`config.mk`:
```
export PLATFORM = ihp-sg13g2
export DESIGN_NAME = pe_net_interface
export DESIGN_NICKNAME = d
export VERILOG_FILES = /design/src/rtl/pe_net_interface.sv
export SDC_FILE = /design/constraint.sdc
export NUM_CORES = 1
export LEC_CHECK = 0
export ABC_AREA = 1
export BUFFER_PORTS_ARGS = -buffer_cell sg13g2_buf_2
export CORE_ASPECT_RATIO = 1.25
export CORE_MARGIN = 30
export CORE_UTILIZATION = 50
export DETAILED_ROUTE_END_ITERATION = 7
export MAX_ROUTING_LAYER = Metal4
export PLACE_DENSITY = 0.74
export SLEW_MARGIN = 20
export SYNTH_ARGS = -nofsm -noshare
export SYNTH_HDL_FRONTEND = slang
export SYNTH_SLANG_ARGS = --single-unit
```
`constraint.sdc`:
```
create_clock -name i_sclk -period 2 [get_ports i_sclk]
set_input_delay 0.4 -clock i_sclk [delete_from_list [all_inputs] [get_ports i_sclk]]
set_output_delay 0.4 -clock i_sclk [all_outputs]
set_load 0.1 [all_outputs]
```
`src/rtl/pe_net_interface.sv`:
```
// Leaf-side adapter between one processing element and one leaf port of the
// butterfly-tree NoC. The TX FIFO packs {dest, payload} flits toward the switch.
// The RX FIFO keeps payloads of flits addressed to this PE. Saturating traffic
// counters and a sticky misroute flag sit alongside both paths.
module pe_net_interface #(
  parameter int DataWidth = 36,
  parameter int AddrWidth = 4,
  parameter int PeAddr    = 0,
  parameter int FifoDepth = 4
) (
  input  logic                           i_sclk,
  input  logic                           i_reset,
  input  logic [AddrWidth-1:0]           i_pe_dest,
  input  logic [DataWidth-AddrWidth-1:0] i_pe_payload,
  input  logic                           i_pe_valid,
  output logic                           o_pe_ready,
  output logic [DataWidth-1:0]           o_net_data,
  output logic                           o_net_data_valid,
  input  logic                           i_net_data_ready,
  input  logic [DataWidth-1:0]           i_net_data,
  input  logic                           i_net_data_valid,
  output logic                           o_net_data_ready,
  output logic [DataWidth-AddrWidth-1:0] o_pe_rx_payload,
  output logic                           o_pe_rx_valid,
  input  logic                           i_pe_rx_ready,
  input  logic                           i_clear_stats,
  output logic [15:0]                    o_tx_count,
  output logic [15:0]                    o_rx_count,
  output logic                           o_misroute
);

  localparam int PayloadWidth = DataWidth - AddrWidth;
  localparam int IdxWidth     = $clog2(FifoDepth);
  localparam int PtrWidth     = IdxWidth + 1;
  localparam logic [AddrWidth-1:0] PeAddrBits = AddrWidth'(PeAddr);

  // The extra pointer MSB tells full (MSBs differ) apart from empty (equal).
  function automatic logic isFull(input logic [PtrWidth-1:0] wr,
                                  input logic [PtrWidth-1:0] rd);
    return (wr[IdxWidth] != rd[IdxWidth]) &&
           (wr[IdxWidth-1:0] == rd[IdxWidth-1:0]);
  endfunction

  logic [DataWidth-1:0]    txMem [FifoDepth];
  logic [PayloadWidth-1:0] rxMem [FifoDepth];

  logic [PtrWidth-1:0] txWrPtrReg, txRdPtrReg, rxWrPtrReg, rxRdPtrReg;
  logic [PtrWidth-1:0] txWrPtrNext, txRdPtrNext, rxWrPtrNext, rxRdPtrNext;
  logic                peReadyReg, netReadyReg;
  logic [15:0]         txCountReg, rxCountReg;
  logic                misrouteReg;

  logic txEmpty, rxEmpty;
  logic txPush, txPop, rxAccept, rxDestMatch, rxPush, rxMisroute, rxPop;

  assign txEmpty     = (txWrPtrReg == txRdPtrReg);
  assign rxEmpty     = (rxWrPtrReg == rxRdPtrReg);
  assign txPush      = i_pe_valid & peReadyReg;
  assign txPop       = ~txEmpty & i_net_data_ready;
  assign rxAccept    = i_net_data_valid & netReadyReg;
  assign rxDestMatch = (i_net_data[DataWidth-1 -: AddrWidth] == PeAddrBits);
  assign rxPush      = rxAccept & rxDestMatch;
  // Misrouted flits are still handshaken so the switch never stalls on them.
  assign rxMisroute  = rxAccept & ~rxDestMatch;
  assign rxPop       = ~rxEmpty & i_pe_rx_ready;

  // Next pointer values; the registered readies are derived from them.
  always_comb begin
    txWrPtrNext = txWrPtrReg + PtrWidth'(txPush);
    txRdPtrNext = txRdPtrReg + PtrWidth'(txPop);
    rxWrPtrNext = rxWrPtrReg + PtrWidth'(rxPush);
    rxRdPtrNext = rxRdPtrReg + PtrWidth'(rxPop);
  end

  // Pointers and registered ready flags; readies stay low while in reset.
  always_ff @(posedge i_sclk or negedge i_reset) begin
    if (!i_reset) begin
      txWrPtrReg  <= '0;
      txRdPtrReg  <= '0;
      rxWrPtrReg  <= '0;
      rxRdPtrReg  <= '0;
      peReadyReg  <= 1'b0;
      netReadyReg <= 1'b0;
    end else begin
      txWrPtrReg  <= txWrPtrNext;
      txRdPtrReg  <= txRdPtrNext;
      rxWrPtrReg  <= rxWrPtrNext;
      rxRdPtrReg  <= rxRdPtrNext;
      peReadyReg  <= ~isFull(txWrPtrNext, txRdPtrNext);
      netReadyReg <= ~isFull(rxWrPtrNext, rxRdPtrNext);
    end
  end

  // FIFO storage writes; contents are meaningless once pointers are reset.
  always_ff @(posedge i_sclk) begin
    if (txPush) txMem[txWrPtrReg[IdxWidth-1:0]] <= {i_pe_dest, i_pe_payload};
    if (rxPush) rxMem[rxWrPtrReg[IdxWidth-1:0]] <= i_net_data[PayloadWidth-1:0];
  end

  // Saturating counters and sticky misroute; clear wins over same-cycle events.
  always_ff @(posedge i_sclk or negedge i_reset) begin
    if (!i_reset) begin
      txCountReg  <= '0;
      rxCountReg  <= '0;
      misrouteReg <= 1'b0;
    end else if (i_clear_stats) begin
      txCountReg  <= '0;
      rxCountReg  <= '0;
      misrouteReg <= 1'b0;
    end else begin
      if (txPop && txCountReg != 16'hFFFF) txCountReg <= txCountReg + 16'd1;
      if (rxPush && rxCountReg != 16'hFFFF) rxCountReg <= rxCountReg + 16'd1;
      if (rxMisroute) misrouteReg <= 1'b1;
    end
  end

  // First-word-fall-through heads, forced to zero when the FIFO is empty.
  assign o_net_data       = txEmpty ? '0 : txMem[txRdPtrReg[IdxWidth-1:0]];
  assign o_net_data_valid = ~txEmpty;
  assign o_pe_rx_payload  = rxEmpty ? '0 : rxMem[rxRdPtrReg[IdxWidth-1:0]];
  assign o_pe_rx_valid    = ~rxEmpty;
  assign o_pe_ready       = peReadyReg;
  assign o_net_data_ready = netReadyReg;
  assign o_tx_count       = txCountReg;
  assign o_rx_count       = rxCountReg;
  assign o_misroute       = misrouteReg;

endmodule
```
# Yosys cells after proc, flatten, opt, wreduce, memory -nomap -nowiden
# Memories as Yosys holds them, arrays and structs flattened.
# Index checks and enable logic that the tools add are counted.
[word_totals] mem_bits_rw=272 word_cells=56 in_bits=79 ff_bits=47 n_memories=2
[memory_table] name="txMem" words=4 width=36 rd=1 rd_clocked_by_memory_dff=0 write_ports=1 line_no="44" text="logic [DataWidth-1:0] txMem [FifoDepth];"
[memory_table] name="rxMem" words=4 width=32 rd=1 rd_clocked_by_memory_dff=0 write_ports=1 line_no="45" text="logic [PayloadWidth-1:0] rxMem [FifoDepth];"
[classes] mux=12 eq_ne=8 n_reduce_logical=8 n_addsub=6 bitwise_logic=11
[op_table] op="two-way mux 16 bit" n=4
[op_table] op="two-way mux 36 bit" n=1
[op_table] op="adder 16 x 1 -> 16 bit (second input constant)" n=2
[op_table] op="two-way mux 32 bit" n=1
[op_table] op="inequality test 16 bit (second input constant)" n=2
[op_table] op="adder 3 x 1 -> 3 bit" n=4
[op_table] op="AND 1 bit" n=6
[op_table] op="equality test 3 bit" n=2
[op_table] op="two-way mux 1 bit" n=6
[op_table] op="nonzero test 2 bit" n=3
[op_table] op="inverter 1 bit" n=5
[op_table] op="equality test 2 bit" n=2
[op_table] op="logical AND 1 bit" n=4
[op_table] op="logical NOT 4 bit" n=1
[op_table] op="inequality test 1 bit" n=2

# Logic depth before layout (Yosys ltp)
# Gate-level depths: netlist of the first run.
[logic_depth] word_depth=7 depth_mapped=12 depth_no_buf=12

# Worst setup path after synthesis of the first run
# Ideal clock, no wire load.
[synth_timing] kind="register to output" startpoint="reg txWrPtrReg[1]" endpoint="out o_net_data[10]" path_stages_with_launch=8 slack_ns=-0.204 arrival_ns=1.804 path_cell_list="dfrbpq_1 > buf_1 > xnor2_1 > nand3_1 > buf_1 > inv_1 > buf_1 > nor2_1"
[synth_between] elab_chain_len=2
[synth_rtl] element="start, declared" line_no="47" text="logic [PtrWidth-1:0] txWrPtrReg, txRdPtrReg, rxWrPtrReg, rxRdPtrReg;"
[synth_rtl] element="start signal, assigned" line_no="85" text="txWrPtrReg <= txWrPtrNext;"
[synth_rtl] element="equality test 3 bit" line_no="56" text="assign txEmpty = (txWrPtrReg == txRdPtrReg);"
[synth_rtl] element="two-way mux 36 bit" line_no="118" text="assign o_net_data = txEmpty ? '0 : txMem[txRdPtrReg[IdxWidth-1:0]];"
[synth_rtl] element="end, declared" line_no="17" text="output logic [DataWidth-1:0] o_net_data,"
# No other way between the ends.

# Worst setup path after layout of the first run
[layout_timing] startpoint="reg txRdPtrReg[0]" endpoint="out o_net_data[34]"
[layout_between] elab_chain_len=2
[layout_rtl] element="start, declared" line_no="47"
[layout_rtl] element="start signal, assigned" line_no="86" text="txRdPtrReg <= txRdPtrNext;"
[layout_rtl] element="memory (4 x 36 bit) or equality test 3 bit (tied branches)"
[layout_rtl] element="two-way mux 36 bit (*)" line_no="118"
# Every way passes the cells marked *; elsewhere a longest branch is shown, timed or not.

==> summary.txt, run 1 <==
Run status
  – Status: complete, no violations

Finish
  – Fin cells: 2335
  – Number of antenna diodes: 0
  – Fillers: 2670
  – Fin util: 65.7%
  – Ratio of cells with drive above 1 in the final layout: 15.0%
  – Design area: 36100 um2
  – Fin nets: 2415
  – Layout area overhead: 29.7%

Drt
  – DRT Pass-1 Iters: 4
  – Detailed Route Iter0 Violations: 611
  – Post-route ant nets: 0
  – Post-route DRC: 0
  – Via count: 12941
  – Routed len/inst: 24.0 um
  – Via-to-Cell Ratio: 5.54
  – Routed wire length: 56.0 mm

Place
  – Half-perimeter wire length after placement: 44.0 mm
  – Port-buffer cells: 183
  – Place WS: 106 ps
  – GP Congestion: 0.646
  – Area post-placement: 33900 um2
  – Placed insts: 2270

Logic synthesis
  – Top_reg_cell synth: dfrbpq_1
  – Distinct cells, synth: 27
  – Synthesis Warnings: 1
  – Area contributors post-synth: dfrbpq_1 (56%), nand2_1 (9.2%), o21ai_1 (8.9%), mux2_1 (4.4%), inv_1 (3.5%)
  – Synth Area per Inst: 16.0 um2
  – Synth area leader: dfrbpq_1
  – Netlist Area Pre-Place: 27900 um2
  – Top cells by count, synth: nand2_1 (353), dfrbpq_1 (319), o21ai_1 (272)
  – #FFs+latches synth: 319
  – Register area share after synthesis: 56.1%
  – Area share of the largest cell type after synthesis: 56.1%
  – Most frequent cell after synthesis: nand2_1
  – Mapped Cells: 1742

Timing
  – Final Cycle Share: 94.0%
  – Pins over their fanout limit: 0
  – Clk_skew: 7.21 ps
  – Relative slew slack: 87.2%
  – Setup-failing EPs final: 0
  – Tmin final: 1880 ps
  – Worst Tran Pin Value: 321 ps
  – Fmax achieved: 0.532 GHz
  – Slew Limit Fails: 0
  – Final Hold Viols: 0
  – RSZ-0062 raised after global routing: true
  – Final setup margin: 120 ps

Critical path
  – Crit-path cells: buf_4 -> buf_4 -> buf_4 -> mux2_1 -> a22oi_1 -> nor2_1 -> buf_16
  – Delay-heaviest family, CP: buffers and inverters
  – CP Capture Type: output port
  – Cell mode on critical path: buf_4
  – CP Class: reg2out
  – Worst-path fanout max: 8
  – CP Launch Type: flip-flop
  – Crit path arrival time: 1480 ps
  – Slowest stage cell, crit path: dfrbpq_2
  – CP max stage delay: 240 ps
  – Worst EP required: 1600 ps
  – WP buf/inv: 4

Global route
  – Total gr overflow: 0
  – Vias in the first global route: 13212
  – Largest net degree at the start of global routing: 9
  – GR Util All Layers: 11.5%
  – First-pass GRT wire length: 87.5 mm
  – Initial antenna violation count: 0

Power
  – Power Dens Cells: 858 nW/um2
  – Leakage: 1440 nW
  – Overall Power: 0.0310 W
  – VDD IR max: 36.9 mV

CTS
  – Sink Count: 319
  – CTS max path bufs: 3
  – Hold_buf cts: 0
  – Worst-Skew Late Latency: 310 ps
  – Clock root buffer: buf_8
  – Total CTS buffers: 49
  – # H-tree levels: 3
  – Clk pin slew, worst setup/hold paths: 20 ps
  – CTS tree: done

Floorplan
  – CORE AREA: 55000 um2
  – Io pins: 184
  – TAP cells: 0
  – Cell row count: 69
  – Die area: 87800 um2
  – Initial Utilization: 50.7%
  – Chip Width: 271 um
  – Die height: 324 um

Worst hold path
  – HP Class: reg2reg

Flow run
  – Total of max-cap violations: 0
timing repair:
action | in CTS | in global routing
pin swaps | 0 | 7
endpoints found under the setup margin | 31 | 69
resized for setup | 8 | 22
setup buffers | 0 | 15
registers in the layout, indices dropped and copies added, names as in the netlist:
register / cells
o_misroute: 1
o_tx_count: 16
txMem: 144
o_rx_count: 16
o_net_data_ready: 1
txRdPtrReg: 3
rxWrPtrReg: 3
o_pe_ready: 1
txWrPtrReg: 3
rxMem: 128
rxRdPtrReg: 3
final timing paths:
check	start	end	slack, ps	cells past startpoint
max	txRdPtrReg[0]$_DFF_PN0_	o_net_data[34]	120	7
min	txMem[0][28]$_DFFE_PP_	txMem[0][28]$_DFFE_PP_	290	2
max reg2reg	o_rx_count[0]$_DFFE_PN0P_	o_rx_count[8]$_DFFE_PN0P_	160	12
min reg2reg	txMem[0][28]$_DFFE_PP_	txMem[0][28]$_DFFE_PP_	290	2
max in group asynchronous	i_reset	o_tx_count[15]$_DFFE_PN0P_	1180	3
min in group asynchronous	i_reset	o_rx_count[15]$_DFFE_PN0P_	520	2
metrics by stage:
step	hold WS, ps	TNS [ps]
after floorplan	266	-6400
after global placement	275	0
after detailed placement	279	0
after CTS	284	0
after global routing	278	-12.6
final	285	0
final cells by class:
type | count | area (um2) | area share (%)
Clock buffer | 49 | 2030 | 5.61
Clock inverter | 1 | 5.44 | 0.0151
Timing Repair Buffer | 392 | 5070 | 14.0
Tie cell | 272 | 1970 | 5.46
Sequential cell | 319 | 15600 | 43.3
Inverter | 184 | 1020 | 2.83
Multi-Input combinational cell | 1118 | 10400 | 28.8
cells in the final DEF (no fill, tap or decap):
cell	count
a21oi_1	75
a22oi_1	68
buf_1	149
buf_16	84
buf_2	174
buf_4	19
buf_8	15
dfrbpq_1	316
dfrbpq_2	3
inv_1	178
inv_2	5
inv_4	2
mux2_1	68
nand2_1	353
nand2_2	5
nand2b_1	70
nand3_1	37
nand3b_1	1
nand4_1	8
nor2_1	65
nor2_2	38
nor2b_1	4
nor3_1	23
nor3_2	6
nor4_1	2
o21ai_1	272
or4_1	1
tiehi	272
xnor2_1	18
xor2_1	4
where the power goes:
group          internal (W)  total, W  switching, W
logic               0.00563    0.0135       0.00785
registers            0.0117    0.0125      0.000784
clock network       0.00323   0.00500       0.00177
cells by family after synthesis:
kind of cell | count (synthesis) | share of synthesized area, %
other | 1 | 0.0261
AOI/OAI and AO/OA | 415 | 13.9
xor gates and xnor gates | 22 | 1.15
and+or+nand+nor | 613 | 17.3
buffers and inverters | 304 | 7.08
muxes | 68 | 4.43
DFF | 319 | 56.1
layer usage:
| metal | vias to the layer above | track usage, % | wire [um] |
|---|---|---|---|
| Metal3 | 263 | 12.3 | 22800 |
| Metal4 | 0 | 0.148 | 1320 |
| Metal5 | - | - | 0 |
| Metal1 | 6854 | - | - |
| Metal2 | 5824 | 21.7 | 31900 |
worst register-to-register path, delay by kind of cell, from the launching register on:
family	cells	stage delay [ps]
and+or+nand+nor	10	1310
DFF	1	220
buffers and inverters	2	200
(Power assumes the default switching activity.)
==> run 2, diff against run 1 <==
--- a/config.mk
+++ b/config.mk
@@ -5,10 +5,9 @@
 export SDC_FILE = /design/constraint.sdc
 export NUM_CORES = 1
 export LEC_CHECK = 0
-export ABC_AREA = 1
 export BUFFER_PORTS_ARGS = -buffer_cell sg13g2_buf_2
 export CORE_ASPECT_RATIO = 1.25
-export CORE_MARGIN = 30
+export CORE_MARGIN = 18
 export CORE_UTILIZATION = 50
 export DETAILED_ROUTE_END_ITERATION = 7
 export MAX_ROUTING_LAYER = Metal4
==> constraint.sdc (replaced) <==
create_clock -name i_sclk -period 2 [get_ports i_sclk]
set_input_delay 0.4 -clock i_sclk [delete_from_list [all_inputs] [get_ports i_sclk]]
set_output_delay 0.4 -clock i_sclk [all_outputs]
set_load 0.02 [all_outputs]
==> run 2 against run 1 <==
Total power down 17%. Setup slack better by 20 ps. Routed wire length down 19%. Synthesized cell count down 40%. Global-route usage up 0.16 points. First-iteration DRC count down 51%. Non-clock buffer count down 86. Critical path depth down 2. Register-to-register slack better by 160 ps.
==> summary.txt, run 2 <==
Run status
  – Status: complete, no violations

Global route
  – Vias in the first global route: 10282
  – GR Util All Layers: 11.6%
  – Busiest grt layer: Metal2
  – Metal4 Usage GRT: 0.0122%
  – Largest net degree at the start of global routing: 9
  – Global-route Metal3 utilization: 13.8%
  – First-pass GRT wire length: 71.3 mm
  – Metal2 Use GR: 20.6%
  – Initial antenna violation count: 0
  – Total gr overflow: 0

Critical path
  – Slowest stage cell, crit path: dfrbpq_1
  – Setup slack, reg-to-reg: 320 ps
  – CP Capture Type: output port
  – Crit-path cells: buf_1 -> buf_1 -> mux4_1 -> and2_1 -> buf_2
  – Worst-path fanout max: 8
  – Delay-heaviest family, CP: buffers and inverters
  – Cell mode on critical path: buf_1
  – Reg2reg end: o_tx_count[3]$_DFFE_PN0P_
  – RR Startpoint: txRdPtrReg[1]$_DFF_PN0_
  – CP Class: reg2out
  – Crit path arrival time: 1460 ps
  – Worst EP required: 1600 ps
  – CP max stage delay: 260 ps
  – CP Launch Type: flip-flop
  – Reg2Reg Depth: 7
  – WP buf/inv: 3

Timing
  – Setup_tns: 0 ps
  – Tmin final: 1860 ps
  – Relative slew slack: 79.4%
  – Slew Limit Fails: 0
  – Setup-failing EPs final: 0
  – Final Cycle Share: 93.0%
  – Pins over their fanout limit: 0
  – Fmax achieved: 0.537 GHz
  – Worst Tran Pin Value: 517 ps
  – Final Hold Viols: 0
  – Clk_skew: 7.15 ps

Floorplan
  – Initial Utilization: 50.4%
  – TAP cells: 0
  – Die area: 71500 um2
  – Cell row count: 68
  – CORE AREA: 53100 um2
  – Io pins: 184
  – Die height: 294 um
  – Chip Width: 243 um

Finish
  – Design area: 32800 um2
  – Commonest non-fill, non-tap cell in the layout: dfrbpq_1
  – Fillers: 2484
  – Number of antenna diodes: 0
  – Fin nets: 1670
  – Area of the multi-input gates: 10400 um2
  – Fin util: 61.8%
  – Most frequent cells in the layout: dfrbpq_1 (318), mux2_1 (272), tiehi (272)
  – Layout area overhead: 22.7%
  – Ratio of cells with drive above 1 in the final layout: 17.0%
  – Seq. cell area: 15600 um2
  – Max reg flops: 144

Logic synthesis
  – Synth area leader: dfrbpq_1
  – Top_reg_cell synth: dfrbpq_1
  – #FFs+latches synth: 319
  – Synth Area per Inst: 25.7 um2
  – Register area share after synthesis: 58.5%
  – Distinct cells, synth: 33
  – Synthesis Warnings: 1
  – Most frequent cell after synthesis: dfrbpq_1
  – Mapped Cells: 1041
  – Area contributors post-synth: dfrbpq_1 (58%), mux2_1 (18%), mux4_1 (9.7%), and2_1 (2.5%), buf_1 (1.6%)
  – Netlist Area Pre-Place: 26700 um2
  – Area share of the largest cell type after synthesis: 58.5%
  – Top cells by count, synth: dfrbpq_1 (319), mux2_1 (272), and2_1 (75)

Worst hold path
  – Hold Crit Start: i_clear_stats
  – Hold endpoint: o_misroute$_DFFE_PN0P_
  – Hold Crit Depth: 2
  – HP Class: in2reg

Place
  – Area post-placement: 30700 um2
  – Port-buffer cells: 183
  – GP Congestion: 0.659
  – Half-perimeter wire length after placement: 34.4 mm

CTS
  – Clock root buffer: buf_8
  – Worst-Skew Late Latency: 310 ps
  – Total CTS buffers: 49
  – CTS tree: done
  – Sink Count: 319
  – Clk pin slew, worst setup/hold paths: 30 ps
  – CTS max path bufs: 3
  – # H-tree levels: 3

Drt
  – Routed len/inst: 28.4 um
  – Post-route ant nets: 0
  – Detailed Route Iter0 Violations: 301
  – DRT Pass-1 Iters: 4
  – Post-route DRC: 0
  – Routed wire length: 45.1 mm
  – Via-to-Cell Ratio: 5.66
  – Via count: 9003

Power
  – VDD IR max: 27.1 mV
  – Leakage: 1510 nW
  – Power Dens Cells: 785 nW/um2

Flow run
  – Total of max-cap violations: 0
-- run 2: cell types whose count changed in the layout (fill, tap and decap cells not counted), sizes merged, moves of 56 or more --
| cell | previous run | this run |
|---|---|---|
| mux2 | 68 | 272 |
| o21ai | 272 | 11 |
| inv | 185 | 17 |
| nor2 | 103 | 47 |
| a22oi | 68 | 1 |
| nand2b | 70 | 0 |
| mux4 | 0 | 68 |
| buf | 441 | 355 |
| and2 | 0 | 75 |
| a21oi | 75 | 15 |
| nand2 | 358 | 19 |
-- run 2: worst max-delay path by stage --
stage,from,to,slack (ps),depth (start not counted)
final,rxRdPtrReg[1]$_DFF_PN0_,o_pe_rx_payload[9],140,5
after global routing,txRdPtrReg[1]$_DFF_PN0_,o_net_data[5],-5,6
after CTS,txRdPtrReg[1]$_DFF_PN0_,o_net_data[33],7,5
after detailed placement,i_net_data[34],o_rx_count[10]$_DFFE_PN0P_,260,8
after global placement,i_net_data[34],rxMem[2][26]$_DFFE_PP_,270,7
after floorplan,rxRdPtrReg[0]$_DFF_PN0_,o_pe_rx_payload[10],500,4
-- run 2: report_power, final --
group          internal, W  total (W)  switching, W
registers           0.0120     0.0129      0.000884
clock network      0.00323    0.00501       0.00178
logic              0.00447    0.00781       0.00334
-- run 2: per-stage QoR --
step | std cells | setup slack [ps] | hold WS (ps) | total power [W]
final | 1590 | 139 | 263 | 0.0257
after global routing | 1590 | -5.10 | 242 | 0.0269
after CTS | 1585 | 7.48 | 236 | 0.0259
after detailed placement | 1535 | 263 | 289 | 0.0208
after global placement | 1535 | 266 | 291 | 0.0206
after floorplan | 1312 | 496 | 278 | 0.0184
-- run 2: cells by family (layout without fill, tap and decap cells) --
kind of cell	count (synthesis)	in the layout	share of synthesized area, %
AO/OA/AOI/OAI	33	33	1.23
XOR/XNOR	39	39	2.12
buffers and inverters	94	372	2.66
flip-flops	319	319	58.5
multiplexers	340	340	28.2
other	1	272	0.0272
AND/OR/NAND/NOR	215	215	7.30
-- run 2: routing by layer --
layer	part of all wire [%]	routed length [um]
Metal5	0	0
Metal4	1.2	539
Metal3	45	20200
Metal2	54	24300
-- run 2: timing repair --
item | CTS | global route
hold buffers | 0 | 0
resized for setup | 2 | 10
endpoints found under the setup margin | 17 | 60
setup buffers | 0 | 5
pin swaps | 0 | 2
-- run 2: area by class of cell --
cell class              instances  area share (%)
flip-flops and latches        319            47.7
multi-input cells             627            31.7
repair buffers                306            8.16
clock buffers                  49            6.18
tie cells                     272            6.02
inverters                      16           0.266
clock inverters                 1          0.0166
==> run 3, diff against run 2 <==
--- a/config.mk
+++ b/config.mk
@@ -11,7 +11,7 @@
 export CORE_UTILIZATION = 50
 export DETAILED_ROUTE_END_ITERATION = 7
 export MAX_ROUTING_LAYER = Metal4
-export PLACE_DENSITY = 0.74
+export PLACE_DENSITY = 0.81
 export SLEW_MARGIN = 20
 export SYNTH_ARGS = -nofsm -noshare
 export SYNTH_HDL_FRONTEND = slang
==> run 3 against run 2 <==
Sequential share of layout area grew 0.066 points. Via count grew 1.3%. Cell count decreased by 0.50%. Setup slack got worse by 11 ps. First-iteration DRC count rose by 38%. Non-clock buffer count decreased by 8. Hold slack improved by 35 ps. Clock skew grew 1.2 ps. Sequential cell count did not move. Largest cell class unchanged. Highest routed layer unchanged.
==> summary.txt, run 3 (synthesized netlist as in run 2, its figures left out) <==
Timing
  – RSZ-0062 raised after global routing: false
  – Fmax achieved: 0.534 GHz
  – Final Cycle Share: 93.6%
  – Pins over their fanout limit: 0
  – Final Hold Viols: 0
  – Tmin final: 1870 ps
  – Clk_skew: 8.33 ps
  – Setup-failing EPs final: 0
  – WHS: 298 ps
  – Setup_tns: 0 ps
  – Relative slew slack: 79.1%
  – Slew Limit Fails: 0
  – Worst Tran Pin Value: 524 ps

Place
  – Placed insts: 1523
  – Port-buffer cells: 183
  – GP Congestion: 0.667
  – Area post-placement: 30600 um2
  – Half-perimeter wire length after placement: 35.3 mm

Finish
  – Fin nets: 1662
  – Ratio of cells with drive above 1 in the final layout: 17.4%
  – Fin cells: 1582
  – Layout area overhead: 22.5%
  – Design area: 32700 um2
  – Number of antenna diodes: 0
  – Max reg flops: 144
  – Commonest non-fill, non-tap cell in the layout: dfrbpq_1
  – Most frequent cells in the layout: dfrbpq_1 (318), mux2_1 (272), tiehi (272)

Global route
  – GR Util All Layers: 11.8%
  – First-pass GRT wire length: 71.7 mm
  – Total gr overflow: 0
  – Largest net degree at the start of global routing: 9
  – Initial antenna violation count: 0
  – Vias in the first global route: 10038

CTS
  – CTS max path bufs: 3
  – Total CTS buffers: 49
  – Clk pin slew, worst setup/hold paths: 30 ps
  – CTS tree: done
  – Worst-Skew Late Latency: 310 ps
  – Sink Count: 319
  – # H-tree levels: 3
  – Clock root buffer: buf_8

Floorplan
  – Initial Utilization: 50.4%
  – Chip Width: 243 um
  – Cell row count: 68
  – Die area: 71500 um2
  – Io pins: 184
  – CORE AREA: 53100 um2
  – Die height: 294 um
  – TAP cells: 0

Critical path
  – CP Class: reg2out
  – Worst EP required: 1600 ps
  – Crit path arrival time: 1470 ps
  – Crit-path cells: buf_1 -> mux4_1 -> and2_1 -> buf_2
  – CP max stage delay: 370 ps
  – CP Capture Type: output port
  – Worst-path fanout max: 8
  – Setup slack, reg-to-reg: 380 ps
  – CP Launch Type: flip-flop
  – Slowest stage cell, crit path: buf_1

Power
  – Leakage: 1510 nW
  – VDD IR max: 8.19 mV
  – Power Dens Cells: 791 nW/um2

Flow run
  – Total of max-cap violations: 0

Drt
  – Detailed Route Iter0 Violations: 414
  – Post-route DRC: 0
  – Via count: 9116
  – Metal4 Wirelength: 647 um
  – DRT Pass-1 Iters: 4
  – Via-to-Cell Ratio: 5.76
  – Post-route ant nets: 0
  – DR WL Metal3: 20.4 mm
  – WL Metal2: 25.3 mm
  – Routed wire length: 46.3 mm
  – Routed len/inst: 29.3 um

Worst hold path
  – HP Class: in2async

Run status
  – Status: complete, no violations
## run 3: power breakdown
group,internal (W),switching (W),total [W]
sequential,0.0120,0.000909,0.0129
combinational,0.00450,0.00341,0.00791
clock,0.00323,0.00179,0.00502
## run 3: cell type report
type                            count  area [um2]
Inverter                           16        87.1
Timing Repair Buffer              298        2630
Multi-Input combinational cell    627       10400
Sequential cell                   319       15600
Clock buffer                       49        2030
Tie cell                          272        1970
Fill cell                        2454       20300
Clock inverter                      1        5.44
## run 3: routing by layer
metal / track usage, % / share of wire, %
Metal5: - / 0
Metal4: 0.0244 / 1.4
Metal3: 13.5 / 44
Metal2: 21.3 / 55
## run 3: path summary, 6_finish.rpt
kind	from	to	cells past startpoint
setup / recovery	txRdPtrReg[0]$_DFF_PN0_	o_net_data[3]	4
hold / removal	i_reset	o_tx_count[8]$_DFFE_PN0P_	1
setup reg to reg	txRdPtrReg[1]$_DFF_PN0_	o_tx_count[6]$_DFFE_PN0P_	7
hold reg to reg	rxWrPtrReg[2]$_DFF_PN0_	rxWrPtrReg[2]$_DFF_PN0_	1
max in group asynchronous	i_reset	o_net_data_ready$_DFF_PN0_	3
min in group i_sclk	rxWrPtrReg[2]$_DFF_PN0_	rxWrPtrReg[2]$_DFF_PN0_	1
## run 3: repair_timing
| action | CTS | global route |
|---|---|---|
| hold buffers | 0 | 0 |
| cloned | 0 | 0 |
| setup buffers | 0 | 9 |
| setup endpoints to repair | 14 | 52 |
| pin swaps | 0 | 5 |
| resized for setup | 3 | 6 |
## run 3: worst max-delay path: cells and delay by family (launching register included)
family	cells	cell delay (ps)
multiplexers	1	340
AND/OR/NAND/NOR	1	110
buffers and inverters	2	470
flip-flops	1	250
## run 3: per-stage QoR
| step | util [%] | power, W | worst slack [ps] |
|---|---|---|---|
| after CTS | 61.5 | 0.0259 | 13.7 |
| after global routing | 61.7 | 0.0269 | 3.45 |
| after floorplan | - | 0.0184 | 496 |
| after detailed placement | 57.7 | 0.0208 | 186 |
| after global placement | 57.7 | 0.0206 | 216 |
| final | 61.7 | 0.0259 | 129 |
